**src/rtl/pipe_addsub_pkg.sv**
```systemverilog
// Shared types and legal parameter ranges for the pipe_addsub add/subtract pipeline.
package pipe_addsub_pkg;

  typedef enum logic {
    OP_ADD = 1'b0,
    OP_SUB = 1'b1
  } op_e;

  localparam int WIDTH_MIN  = 4;
  localparam int WIDTH_MAX  = 64;
  localparam int STAGES_MIN = 1;
  localparam int STAGES_MAX = 4;

endpackage

```
**src/rtl/pipe_addsub_stage.sv**
```systemverilog
// One pipeline register: data + valid, advancing on adv_i and holding otherwise.
module pipe_addsub_stage #(
  parameter int DW = 10
) (
  input  logic          clk,
  input  logic          reset,
  input  logic          adv_i,
  input  logic          vld_i,
  input  logic [DW-1:0] dat_i,
  output logic          vld_o,
  output logic [DW-1:0] dat_o
);

  logic          vld_q;
  logic [DW-1:0] dat_q;

  // Data only loads on a real operation so bubbles leave the last result in place.
  always_ff @(posedge clk or posedge reset) begin
    if (reset) begin
      vld_q <= 1'b0;
      dat_q <= '0;
    end else if (adv_i) begin
      vld_q <= vld_i;
      if (vld_i) dat_q <= dat_i;
    end
  end

  assign vld_o = vld_q;
  assign dat_o = dat_q;

endmodule

```
**src/rtl/pipe_addsub.sv**
```systemverilog
// Pipelined unsigned add/subtract with carry/borrow and signed overflow flag.
// Define PIPE_ADDSUB_SATURATE_EN to clamp the low WIDTH result bits on signed overflow.
module pipe_addsub
  import pipe_addsub_pkg::*;
#(
  parameter int WIDTH  = 8,
  parameter int STAGES = 2
) (
  input  logic             clk,
  input  logic             reset,
  input  logic             in_valid,
  output logic             in_ready,
  input  logic             in_op,
  input  logic [WIDTH-1:0] in1,
  input  logic [WIDTH-1:0] in2,
  output logic             out_valid,
  input  logic             out_ready,
  output logic [WIDTH:0]   out,
  output logic             out_ovf
);

  localparam int DW = WIDTH + 2;

  op_e                     op;
  logic [WIDTH:0]          raw;
  logic                    sa, sb, sr, ovf;
  logic [WIDTH-1:0]        lo;
  logic [DW-1:0]           res_d;
  logic                    stall, adv;
  logic                    s1_vld_q;
  logic [DW-1:0]           s1_dat_q;
  logic [STAGES:0]         vld_pipe;
  logic [STAGES:0][DW-1:0] dat_pipe;

  // Stage-1 arithmetic; the WIDTH+1-bit unsigned difference carries the borrow in its MSB.
  assign op  = op_e'(in_op);
  assign raw = (op == OP_SUB) ? ({1'b0, in1} - {1'b0, in2}) : ({1'b0, in1} + {1'b0, in2});
  assign sa  = in1[WIDTH-1];
  assign sb  = in2[WIDTH-1];
  assign sr  = raw[WIDTH-1];
  assign ovf = (op == OP_SUB) ? ((sa != sb) && (sr != sa)) : ((sa == sb) && (sr != sa));

`ifdef PIPE_ADDSUB_SATURATE_EN
  // On overflow the true result always has in1's sign.
  assign lo = !ovf ? raw[WIDTH-1:0]
            : sa   ? {1'b1, {(WIDTH-1){1'b0}}}
            :        {1'b0, {(WIDTH-1){1'b1}}};
`else
  assign lo = raw[WIDTH-1:0];
`endif

  assign res_d = {ovf, raw[WIDTH], lo};

  assign stall    = out_valid && !out_ready;
  assign adv      = !stall;
  assign in_ready = adv;

  assign vld_pipe[0] = in_valid;
  assign dat_pipe[0] = res_d;

  always_ff @(posedge clk or posedge reset) begin
    if (reset) begin
      s1_vld_q <= 1'b0;
      s1_dat_q <= '0;
    end else if (adv) begin
      s1_vld_q <= vld_pipe[0];
      if (vld_pipe[0]) s1_dat_q <= dat_pipe[0];
    end
  end

  assign vld_pipe[1] = s1_vld_q;
  assign dat_pipe[1] = s1_dat_q;

  for (genvar s = 2; s <= STAGES; s++) begin : g_stage
    pipe_addsub_stage #(.DW(DW)) u_stage (
      .clk   (clk),
      .reset (reset),
      .adv_i (adv),
      .vld_i (vld_pipe[s-1]),
      .dat_i (dat_pipe[s-1]),
      .vld_o (vld_pipe[s]),
      .dat_o (dat_pipe[s])
    );
  end

  assign out_valid = vld_pipe[STAGES];
  assign out       = dat_pipe[STAGES][WIDTH:0];
  assign out_ovf   = dat_pipe[STAGES][WIDTH+1];

endmodule

```
**config.mk**
```make
export PLATFORM = ihp-sg13g2
export DESIGN_NAME = pipe_addsub
export DESIGN_NICKNAME = d
export VERILOG_FILES = /design/src/rtl/pipe_addsub_pkg.sv /design/src/rtl/pipe_addsub_stage.sv /design/src/rtl/pipe_addsub.sv
export SDC_FILE = /design/constraint.sdc
export NUM_CORES = 1
export LEC_CHECK = 0
export BUFFER_PORTS_ARGS = -buffer_cell sg13g2_buf_2
export CAP_MARGIN = 5
export CORE_MARGIN = 20
export CORE_UTILIZATION = 45
export CTS_CLUSTER_SIZE = 5
export DETAILED_ROUTE_END_ITERATION = 16
export PLACE_DENSITY = 0.68
export SYNTH_ARGS = -nofsm -noshare
export SYNTH_HDL_FRONTEND = slang
export SYNTH_SLANG_ARGS = --single-unit
```
**constraint.sdc**
```tcl
create_clock -name clk -period 2.2 [get_ports clk]
set_input_delay 0.44 -clock clk [delete_from_list [all_inputs] [get_ports clk]]
set_output_delay 0.44 -clock clk [all_outputs]
set_load 0.05 [all_outputs]
```
==> out/results.txt, run 1 <==
Run status: completed
Hold Fails Final Rpt: 0
Final clock skew: 2.36 ps
Max stage delay on crit path: 260 ps
Critical-path cell list: buf_2 > nor4_2 > nor2_1 > xnor2_1 > and3_1 > a21o_1 > nor3_2 > a221oi_1 > a21oi_1 > nor4_2 > a21o_1
Most common cell after layout, fill and taps aside: buf_2
Worst Tran Pin Value: 253 ps
Final GP Congestion: 0.522
Cell Area, Synth: 2690 um^2
Unique masters post-synth: 28
Metal4 wire len: 98 um
Setup Total Neg Slack: 0 ps
Required time worst endpoint: 2270 ps
Worst-Skew Late Latency: 180 ps
Die ar.: 13800 um^2
Yosys warns: 1
Post-CTS sizing: 0
RSZ-0062 raised after global routing: no
Design area: 3070 um^2
Max-fanout violation count: 0
CTS H-tree lvls: 2
Metal3 routed wirelength: 2030 um
Final Max Slew Viols: 0
Metal2 WL: 2300 um
N_taps: 0
Largest net degree at the start of global routing: 9
Ports: 33
DRC viols: 0
Core Rows: 19
Vias in the first global route: 1287
Clk slew on worst S/H paths: 40 ps
Static Leak: 166 nW
Share of layout cells above drive strength 1: 0.192
Synth Register Bits: 22
Routed vias: 1243
Fmax: 505 MHz
Fin crit period: 1980 ps
R2R setup slack: 1070 ps
Drt first-iter violations: 53
N_diodes: 0
Number of CTS-inserted buffers: 5
Register area share after synthesis: 0.401
Avg Cell Area, Syn: 15.7 um^2
Post-CTS Hold Buffers: 0
Final core occ: 0.556
Initial antenna violation count: 0
Final setup vio count: 0
Pwr dens: 442 nW/um^2
Post-CTS Setup Bufs: 0
IO buf count: 32
Most frequent cells in the layout: buf_2, dfrbpq_1, xnor2_1, nand2_1, nor2_1
Placed cell count: 207
Detailed Routing Iterations Pass 1: 4
WL final: 4430 um
Non-Filler Instances: 214
Nets: 235
Vias per cell: 5.81
Core ar.: 5520 um^2
Slew Limit Headroom: 0.899
Post-DP HPWL: 3790 um
Syn_nets: 192
Worst Hold Class: reg2reg
Initial core utilization: 0.488
First-pass GRT wire length: 7370 um
Worst Setup End Kind: flip-flop
Area growth from synthesis to layout: 14.0%
WP buf/inv: 1
WL/cell: 20.7 um
Clk sinks: 22
Arrival @ worst endpoint: 2050 ps
Slowest cell on the critical path: a221oi_1
Worst setup SP type: input port
DR top layer: Metal4
Synth Instances: 171
DP Area: 2980 um^2
Max-cap violations: 0
Worst VDD drop: 1690 uV
CTS root buffer: buf_4
CP delay by family, top: simple AND/OR/NAND/NOR gates
TritonCTS clock tree: done
Critical Path Fanout Max: 5
Clock Tree Buf Depth: 2
Fin crit share: 0.900
Top FF cell, synth: dfrbpq_1
Vert. Die Dim: 117 um
GRT overflow: 0
Setup Crit Path Kind: in2reg
Aggregate global-route resource usage: 0.0460
WHS: 287 ps
Post-DRT Antenna Nets: 0
Die Width: 117 um
## cell families after synthesis
kind of cell,Yosys count,share of synthesized area
and+or+nand+nor,65,0.222
AOI/OAI and AO/OA,32,0.128
xor gates and xnor gates,23,0.124
DFF,22,0.401
buffers and inverters,18,0.0506
muxes,11,0.0742
## metal layers
layer   track usage  up-vias
Metal4            0        0
Metal5            0        -
Metal1            -      693
Metal3       0.0735       20
Metal2        0.116      530
## through the flow
stage	total power, W	worst slack [ps]
final	0.00136	220
after global routing	0.00142	59.8
after CTS	0.00137	230
after detailed placement	0.00120	42.0
after global placement	0.00119	165
after floorplan	0.00108	300
## area by class of cell
cell class / instances / area (um^2)
Timing Repair Buffer: 43 / 370
Fill cell: 323 / 2450
Clock buffer: 5 / 72.6
Clock inverter: 2 / 10.9
Inverter: 11 / 59.9
Sequential cell: 22 / 1080
Multi-Input combinational cell: 131 / 1480
## registers in the layout, indices dropped and copies added, names as in the netlist
| name | flops |
|---|---|
| g_stage.u_stage.vld_o | 1 |
| s1_vld_q | 1 |
| s1_dat_q | 10 |
| g_stage.u_stage.dat_o | 10 |
## worst paths after layout
path                       cells past startpoint                      from                           to
setup / recovery                              11                    in2[3]                  s1_dat_q[8]
hold / removal                                 2               s1_dat_q[2]                  s1_dat_q[2]
setup reg to reg                               6  g_stage[2].u_stage.vld_o                  s1_dat_q[0]
hold reg to reg                                2               s1_dat_q[2]                  s1_dat_q[2]
max in group asynchronous                      4                     reset                  s1_dat_q[9]
min in group asynchronous                      2                     reset  g_stage[2].u_stage.dat_o[2]
## power breakdown
group	total, W	internal [W]	switching (W)
clock network	0.000167	0.0000863	0.0000804
registers	0.000762	0.000721	0.0000417
logic	0.000428	0.000163	0.000265
## synth_stat cells (all sizes together) (3+ instances only)
library cell	number	area [um^2]
nand2b	3	27.2
mux2	11	200
nor2b	4	36.3
a21o	4	50.8
and2	3	27.2
a21oi	4	36.3
o21ai	14	127
nor4	8	120
a221oi	6	87.1
buf	7	76.2
nor2	15	109
a22oi	4	43.4
xnor2	21	305
dfrbpq	22	1080
nor3	4	43.5
nand2	21	152
inv	11	59.9
## worst register-to-register path: stages (launching register included)
cell      delay (ps)
dfrbpq_1         180
nand2b_1         150
nand2_1          180
buf_1            170
buf_1            180
nand2_1           90
o21ai_1           40
No activity file was read; power rests on OpenSTA's default activity.
==> run 2, diff against run 1 <==
--- a/config.mk
+++ b/config.mk
@@ -12,6 +12,7 @@
 export CTS_CLUSTER_SIZE = 5
 export DETAILED_ROUTE_END_ITERATION = 16
 export PLACE_DENSITY = 0.68
+export RECOVER_POWER = 25
 export SYNTH_ARGS = -nofsm -noshare
 export SYNTH_HDL_FRONTEND = slang
 export SYNTH_SLANG_ARGS = --single-unit
==> run 2 against run 1 <==
Effect of this change: critical path depth unchanged; count of clock-buffer cells in the layout did not move; final cell count stayed put; die area is the same.
==> out/results.txt, run 2 (synthesis gave the netlist of run 1 again) <==
Ports: 33 (unchanged)
Final Max Slew Viols: 0 (unchanged)
Hold Path Stages: 2 (unchanged)
CTS root buffer: buf_4
TritonCTS clock tree: done
Vert. Die Dim: 117 um (unchanged)
Most common cell after layout, fill and taps aside: buf_2
N_diodes: 0 (unchanged)
Multi-input logic area: 1480 um^2 (unchanged)
Required time worst endpoint: 2270 ps (about the same)
CTS H-tree lvls: 2 (unchanged)
Nets: 235 (unchanged)
Aggregate global-route resource usage: 0.0460 (unchanged)
Sw frac: 0.286 (+0.000690)
Vias in the first global route: 1287 (unchanged)
IO buf count: 32 (unchanged)
Arrival @ worst endpoint: 2060 ps (about the same)
WL final: 4430 um (about the same)
Flop pwr share: 0.563 (about the same)
Detailed Routing Iterations Pass 1: 4 (unchanged)
Slew Limit Headroom: 0.895 (-0.00376)
DRC viols: 0 (unchanged)
Worst Setup End Kind: flip-flop
Final worst slack: 212 ps (-8.03 ps)
Fin crit period: 1990 ps (+8.03 ps)
Share of layout cells above drive strength 1: 0.182 (-0.00935)
Pwr dens: 442 nW/um^2 (-0.15%)
Core ar.: 5520 um^2 (unchanged)
Setup Total Neg Slack: 0 ps (unchanged)
Static Leak: 166 nW (about the same)
Max-fanout violation count: 0 (unchanged)
Max-cap violations: 0 (unchanged)
Drt first-iter violations: 54 (+1.9%)
Final GP Congestion: 0.522 (unchanged)
Fmax: 503 MHz (-0.40%)
Die Width: 117 um (unchanged)
Worst setup SP type: input port
Post-DRT Antenna Nets: 0 (unchanged)
Setup Slack @ Placement: 42.0 ps (unchanged)
Clock Tree Buf Depth: 2 (unchanged)
Fillcell total: 324 (+0.31%)
Vias per cell: 5.79 (-0.40%)
Number of CTS-inserted buffers: 5 (unchanged)
Worst Hold Class: reg2reg
Cell Int Power: 0.000966 W (-0.36%)
Clk pwr share: 0.123 (about the same)
Setup Crit Path Kind: in2reg
Area growth from synthesis to layout: 13.9%
Hold Fails Final Rpt: 0 (unchanged)
Most frequent cells in the layout: buf_2, dfrbpq_1, xnor2_1, nand2_1, nor2_1
FF-to-FF path depth: 6 (unchanged)
Post-DP HPWL: 3790 um (unchanged)
Worst Tran Pin Value: 263 ps (+9.42 ps)
Largest net degree at the start of global routing: 9 (unchanged)
Core Rows: 19 (unchanged)
GRT overflow: 0 (unchanged)
Comb power frac: 0.313 (-0.002)
Routed vias: 1238 (-0.40%)
Fin crit share: 0.904 (+0.00365)
Worst VDD drop: 1690 uV (unchanged)
Clk slew on worst S/H paths: 40 ps (about the same)
Storage element area: 1080 um^2 (unchanged)
N_taps: 0 (unchanged)
Critical Path Fanout Max: 5 (unchanged)
Run status: completed
Initial core utilization: 0.488 (unchanged)
Worst-Skew Late Latency: 180 ps (about the same)
RSZ-0062 raised after global routing: no
WL/cell: 20.7 um (about the same)
Final setup vio count: 0 (unchanged)
Initial antenna violation count: 0 (unchanged)
Post-CTS sizing: 0 (unchanged)
Post-CTS Setup Bufs: 0 (unchanged)
Power Total: 0.00135 W (-0.27%)
Die ar.: 13800 um^2 (unchanged)
Post-CTS Hold Buffers: 0 (unchanged)
Clk sinks: 22 (unchanged)
First-pass GRT wire length: 7370 um (unchanged)
NetSw: 0.000387 W (about the same)
Final clock skew: 2.35 ps (-0.00562 ps)
## run 2: cell types whose count changed in the layout (fill, tap and decap cells not counted)
cell | previous run | this run
buf_1 | 11 | 13
buf_2 | 32 | 30
## run 2: layout make-up
| cell class | count | area share |
|---|---|---|
| multi-input combinational | 131 | 0.482 |
| sequential | 22 | 0.352 |
| clock buffer | 5 | 0.0237 |
| clock inverter | 2 | 0.00355 |
| inverter | 11 | 0.0195 |
| timing repair buffer | 43 | 0.120 |
## run 2: worst paths after layout
path	from	to	slack, ps
setup / recovery	in2[3]	s1_dat_q[8]	210
hold / removal	s1_dat_q[2]	s1_dat_q[2]	290
setup reg to reg	g_stage[2].u_stage.vld_o	s1_dat_q[0]	1070
hold reg to reg	s1_dat_q[2]	s1_dat_q[2]	290
max in group asynchronous	reset	s1_dat_q[9]	1230
min in group asynchronous	reset	g_stage[2].u_stage.dat_o[2]	530
## run 2: worst max-delay path: stages
cell and delay, ps:
buf_2 80, nor4_2 220, nor2_1 120, xnor2_1 200
and3_1 170, a21o_1 120, nor3_2 50, a221oi_1 270
a21oi_1 140, nor4_2 120, a21o_1 130
## run 2: per-layer routing
layer / wire length [um] / global-route usage / up-vias
Metal5: 0 / 0 / -
Metal4: 92 / 0 / 0
Metal3: 2030 / 0.0735 / 17
Metal2: 2310 / 0.116 / 529
Metal1: - / - / 692
## run 2: stage by stage
stage / hold WS (ps) / instances / utilization / cell area (um^2)
2_1_floorplan: 262 / 171 / - / 2690
3_3_place_gp: 274 / 207 / 0.541 / 2980
3_5_place_dp: 278 / 207 / 0.541 / 2980
4_1_cts: 290 / 214 / 0.556 / 3070
6_report: 287 / 214 / 0.555 / 3060
5_1_grt: 301 / 214 / 0.555 / 3060
## run 2: power groups by stage
stage | Combinational, W | Sequential, W | Clock (W)
floorplan | 0.000182 | 0.000896 | 0
global placement | 0.000425 | 0.000767 | 0
detailed placement | 0.000432 | 0.000772 | 0
CTS | 0.000433 | 0.000766 | 0.000173
global route | 0.000457 | 0.000775 | 0.000187
finish | 0.000424 | 0.000762 | 0.000167
==> run 3, diff against run 2 <==
--- a/config.mk
+++ b/config.mk
@@ -11,7 +11,7 @@
 export CORE_UTILIZATION = 45
 export CTS_CLUSTER_SIZE = 5
 export DETAILED_ROUTE_END_ITERATION = 16
-export PLACE_DENSITY = 0.68
+export PLACE_DENSITY = 0.78
 export RECOVER_POWER = 25
 export SYNTH_ARGS = -nofsm -noshare
 export SYNTH_HDL_FRONTEND = slang
==> run 3 against run 2 <==
Effect of this change: via count decreased by 1.5%; register-to-register slack improved by 30 ps; worst setup slack improved by 70 ps; utilization decreased by 0.066 points; sequential cell count unchanged; sequential share of layout area about the same; critical path type unchanged; largest cell class unchanged; largest power group unchanged.
==> out/results.txt, run 3 (synthesis gave the netlist of run 1 again) <==
Post-CTS Hold Buffers: 0 (unchanged)
N_taps: 0 (unchanged)
Worst setup SP type: input port
FF-to-FF path depth: 6 (unchanged)
Hold Path Stages: 2 (unchanged)
Pwr dens: 442 nW/um^2 (about the same)
Most frequent cells in the layout: buf_2, dfrbpq_1, xnor2_1, nand2_1, nor2_1
Worst flop-to-flop path startpoint: g_stage[2].u_stage.vld_o
Final clock skew: 1.18 ps (-1.17 ps)
Arrival @ worst endpoint: 1990 ps (-70 ps)
NetSw: 0.000382 W (-1.3%)
Core Rows: 19 (unchanged)
CP dominant cell by count: a221oi_1
Clk sinks: 22 (unchanged)
Detailed Routing Iterations Pass 1: 4 (unchanged)
DRC viols: 0 (unchanged)
WP buf/inv: 2 (+1)
Vias in the first global route: 1310 (+1.8%)
Clock Tree Buf Depth: 2 (unchanged)
Final setup vio count: 0 (unchanged)
Clk slew on worst S/H paths: 40 ps (about the same)
Metal2 WL: 2190 um (-5.2%)
R2R setup slack: 1100 ps (+30 ps)
Max stage delay on crit path: 220 ps (-50 ps)
Area growth from synthesis to layout: 13.8%
Static Leak: 169 nW (+1.9%)
CTS root buffer: buf_4
Routed vias: 1219 (-1.5%)
TritonCTS clock tree: done
Vias per cell: 5.72 (-1.1%)
RR Endpoint: s1_dat_q[5]
Non-Filler Instances: 213 (-0.47%)
Final core occ: 0.555 (-0.000658)
Post-DRT Antenna Nets: 0 (unchanged)
CTS H-tree lvls: 2 (unchanged)
Max-cap violations: 0 (unchanged)
Largest net degree at the start of global routing: 9 (unchanged)
Metal3 routed wirelength: 1970 um (-3.1%)
Die ar.: 13800 um^2 (unchanged)
Fillcell total: 311 (-4.0%)
Final GP Congestion: 0.509 (-2.4%)
Clk pwr share: 0.123 (about the same)
Cell Int Power: 0.000969 W (+0.35%)
Post-CTS sizing: 0 (unchanged)
Hold path start: s1_dat_q[5]
WL final: 4210 um (-5.0%)
Initial core utilization: 0.488 (unchanged)
Comb power frac: 0.314 (about the same)
Fin crit share: 0.872 (-0.0318)
Most common cell after layout, fill and taps aside: buf_2
RSZ-0062 raised after global routing: no
Setup Crit Path Kind: in2reg
N_diodes: 0 (unchanged)
Post-DP HPWL: 3550 um (-6.1%)
Worst Tran Pin Value: 227 ps (-35.8 ps)
CP startpoint: in2[2]
Critical-path cell list: buf_2 > nor4_2 > nor2_1 > xnor2_1 > and3_1 > a21o_1 > nor3_2 > a221oi_1 > buf_1 > nor4_1 > a221oi_1 > o21ai_1
DR top layer: Metal4
Worst Setup End Kind: flip-flop
Placed cell count: 206 (-0.48%)
Required time worst endpoint: 2270 ps (about the same)
Nets: 234 (-0.43%)
Power Total: 0.00135 W (-0.14%)
Post-CTS Setup Bufs: 0 (unchanged)
CP delay by family, top: simple AND/OR/NAND/NOR gates
Initial antenna violation count: 0 (unchanged)
Worst VDD drop: 2140 uV (+27%)
Instance count on the critical path: 12 (+1)
Final Max Slew Viols: 0 (unchanged)
Ports: 33 (unchanged)
Sw frac: 0.282 (-0.00347)
Fmax: 521 MHz (+3.6%)
Core ar.: 5520 um^2 (unchanged)
Setup Total Neg Slack: 0 ps (unchanged)
WL/cell: 19.8 um (-4.6%)
Run status: completed
First-pass GRT wire length: 7110 um (-3.5%)
GRT overflow: 0 (unchanged)
Critical Path Sink: s1_dat_q[9]
IO buf count: 32 (unchanged)
Fin crit period: 1920 ps (-69.9 ps)
Worst-Skew Late Latency: 190 ps (about the same)
Hold Fails Final Rpt: 0 (unchanged)
Max-fanout violation count: 0 (unchanged)
Metal4 wire len: 52 um (-43%)
Share of layout cells above drive strength 1: 0.192 (+0.0102)
Die Width: 117 um (unchanged)
Slew Limit Headroom: 0.910 (+0.0143)
Critical Path Fanout Max: 5 (unchanged)
Flop pwr share: 0.563 (about the same)
Drt first-iter violations: 54 (unchanged)
Aggregate global-route resource usage: 0.0440 (-0.00199)
WHS: 284 ps (-2.75 ps)
Number of CTS-inserted buffers: 5 (unchanged)
Worst Hold Class: reg2reg
Slowest cell on the critical path: a221oi_1
Vert. Die Dim: 117 um (unchanged)
-- run 3: changes by cell type in the layout (fill, tap and decap cells not counted) --
cell / change
buf_2: +2
buf_1: -3
-- run 3: power groups by stage --
stage | Clock (W) | Sequential [W] | Combinational [W]
2_1_floorplan | 0 | 0.000896 | 0.000182
3_3_place_gp | 0 | 0.000767 | 0.000425
3_5_place_dp | 0 | 0.000771 | 0.000430
4_1_cts | 0.000170 | 0.000765 | 0.000431
5_1_grt | 0.000183 | 0.000774 | 0.000458
6_report | 0.000166 | 0.000760 | 0.000425
-- run 3: through the flow --
step                setup slack, ps  instance area [um^2]
floorplan                       300                  2690
global placement                133                  2980
detailed placement             88.8                  2980
CTS                             286                  3060
global route                   77.3                  3060
finish                          282                  3060
-- run 3: cell type report --
cell class                      instances  area [um^2]  area share
Inverter                               11         59.9      0.0196
Timing Repair Buffer                   42          363       0.119
Sequential cell                        22         1080       0.352
Clock inverter                          2         10.9     0.00356
Multi-Input combinational cell        131         1480       0.482
Clock buffer                            5         72.6      0.0237
-- run 3: worst min-delay path by stage --
stage	endpoint	slack [ps]
finish	s1_dat_q[5]	280
global route	s1_dat_q[0]	300
CTS	s1_dat_q[5]	290
detailed placement	s1_dat_q[5]	280
global placement	s1_dat_q[7]	270
floorplan	s1_dat_q[0]	260
-- run 3: tightest hold or removal path, cell delays in order, from the launching register on --
cell and delay [ps]:
dfrbpq_1 180, nand2_1 30, o21ai_1 40
-- run 3: metal layers --
metal,vias to the layer above,global-route usage
Metal5,-,0
Metal4,0,0
Metal3,15,0.0753
Metal2,515,0.104
Metal1,689,-
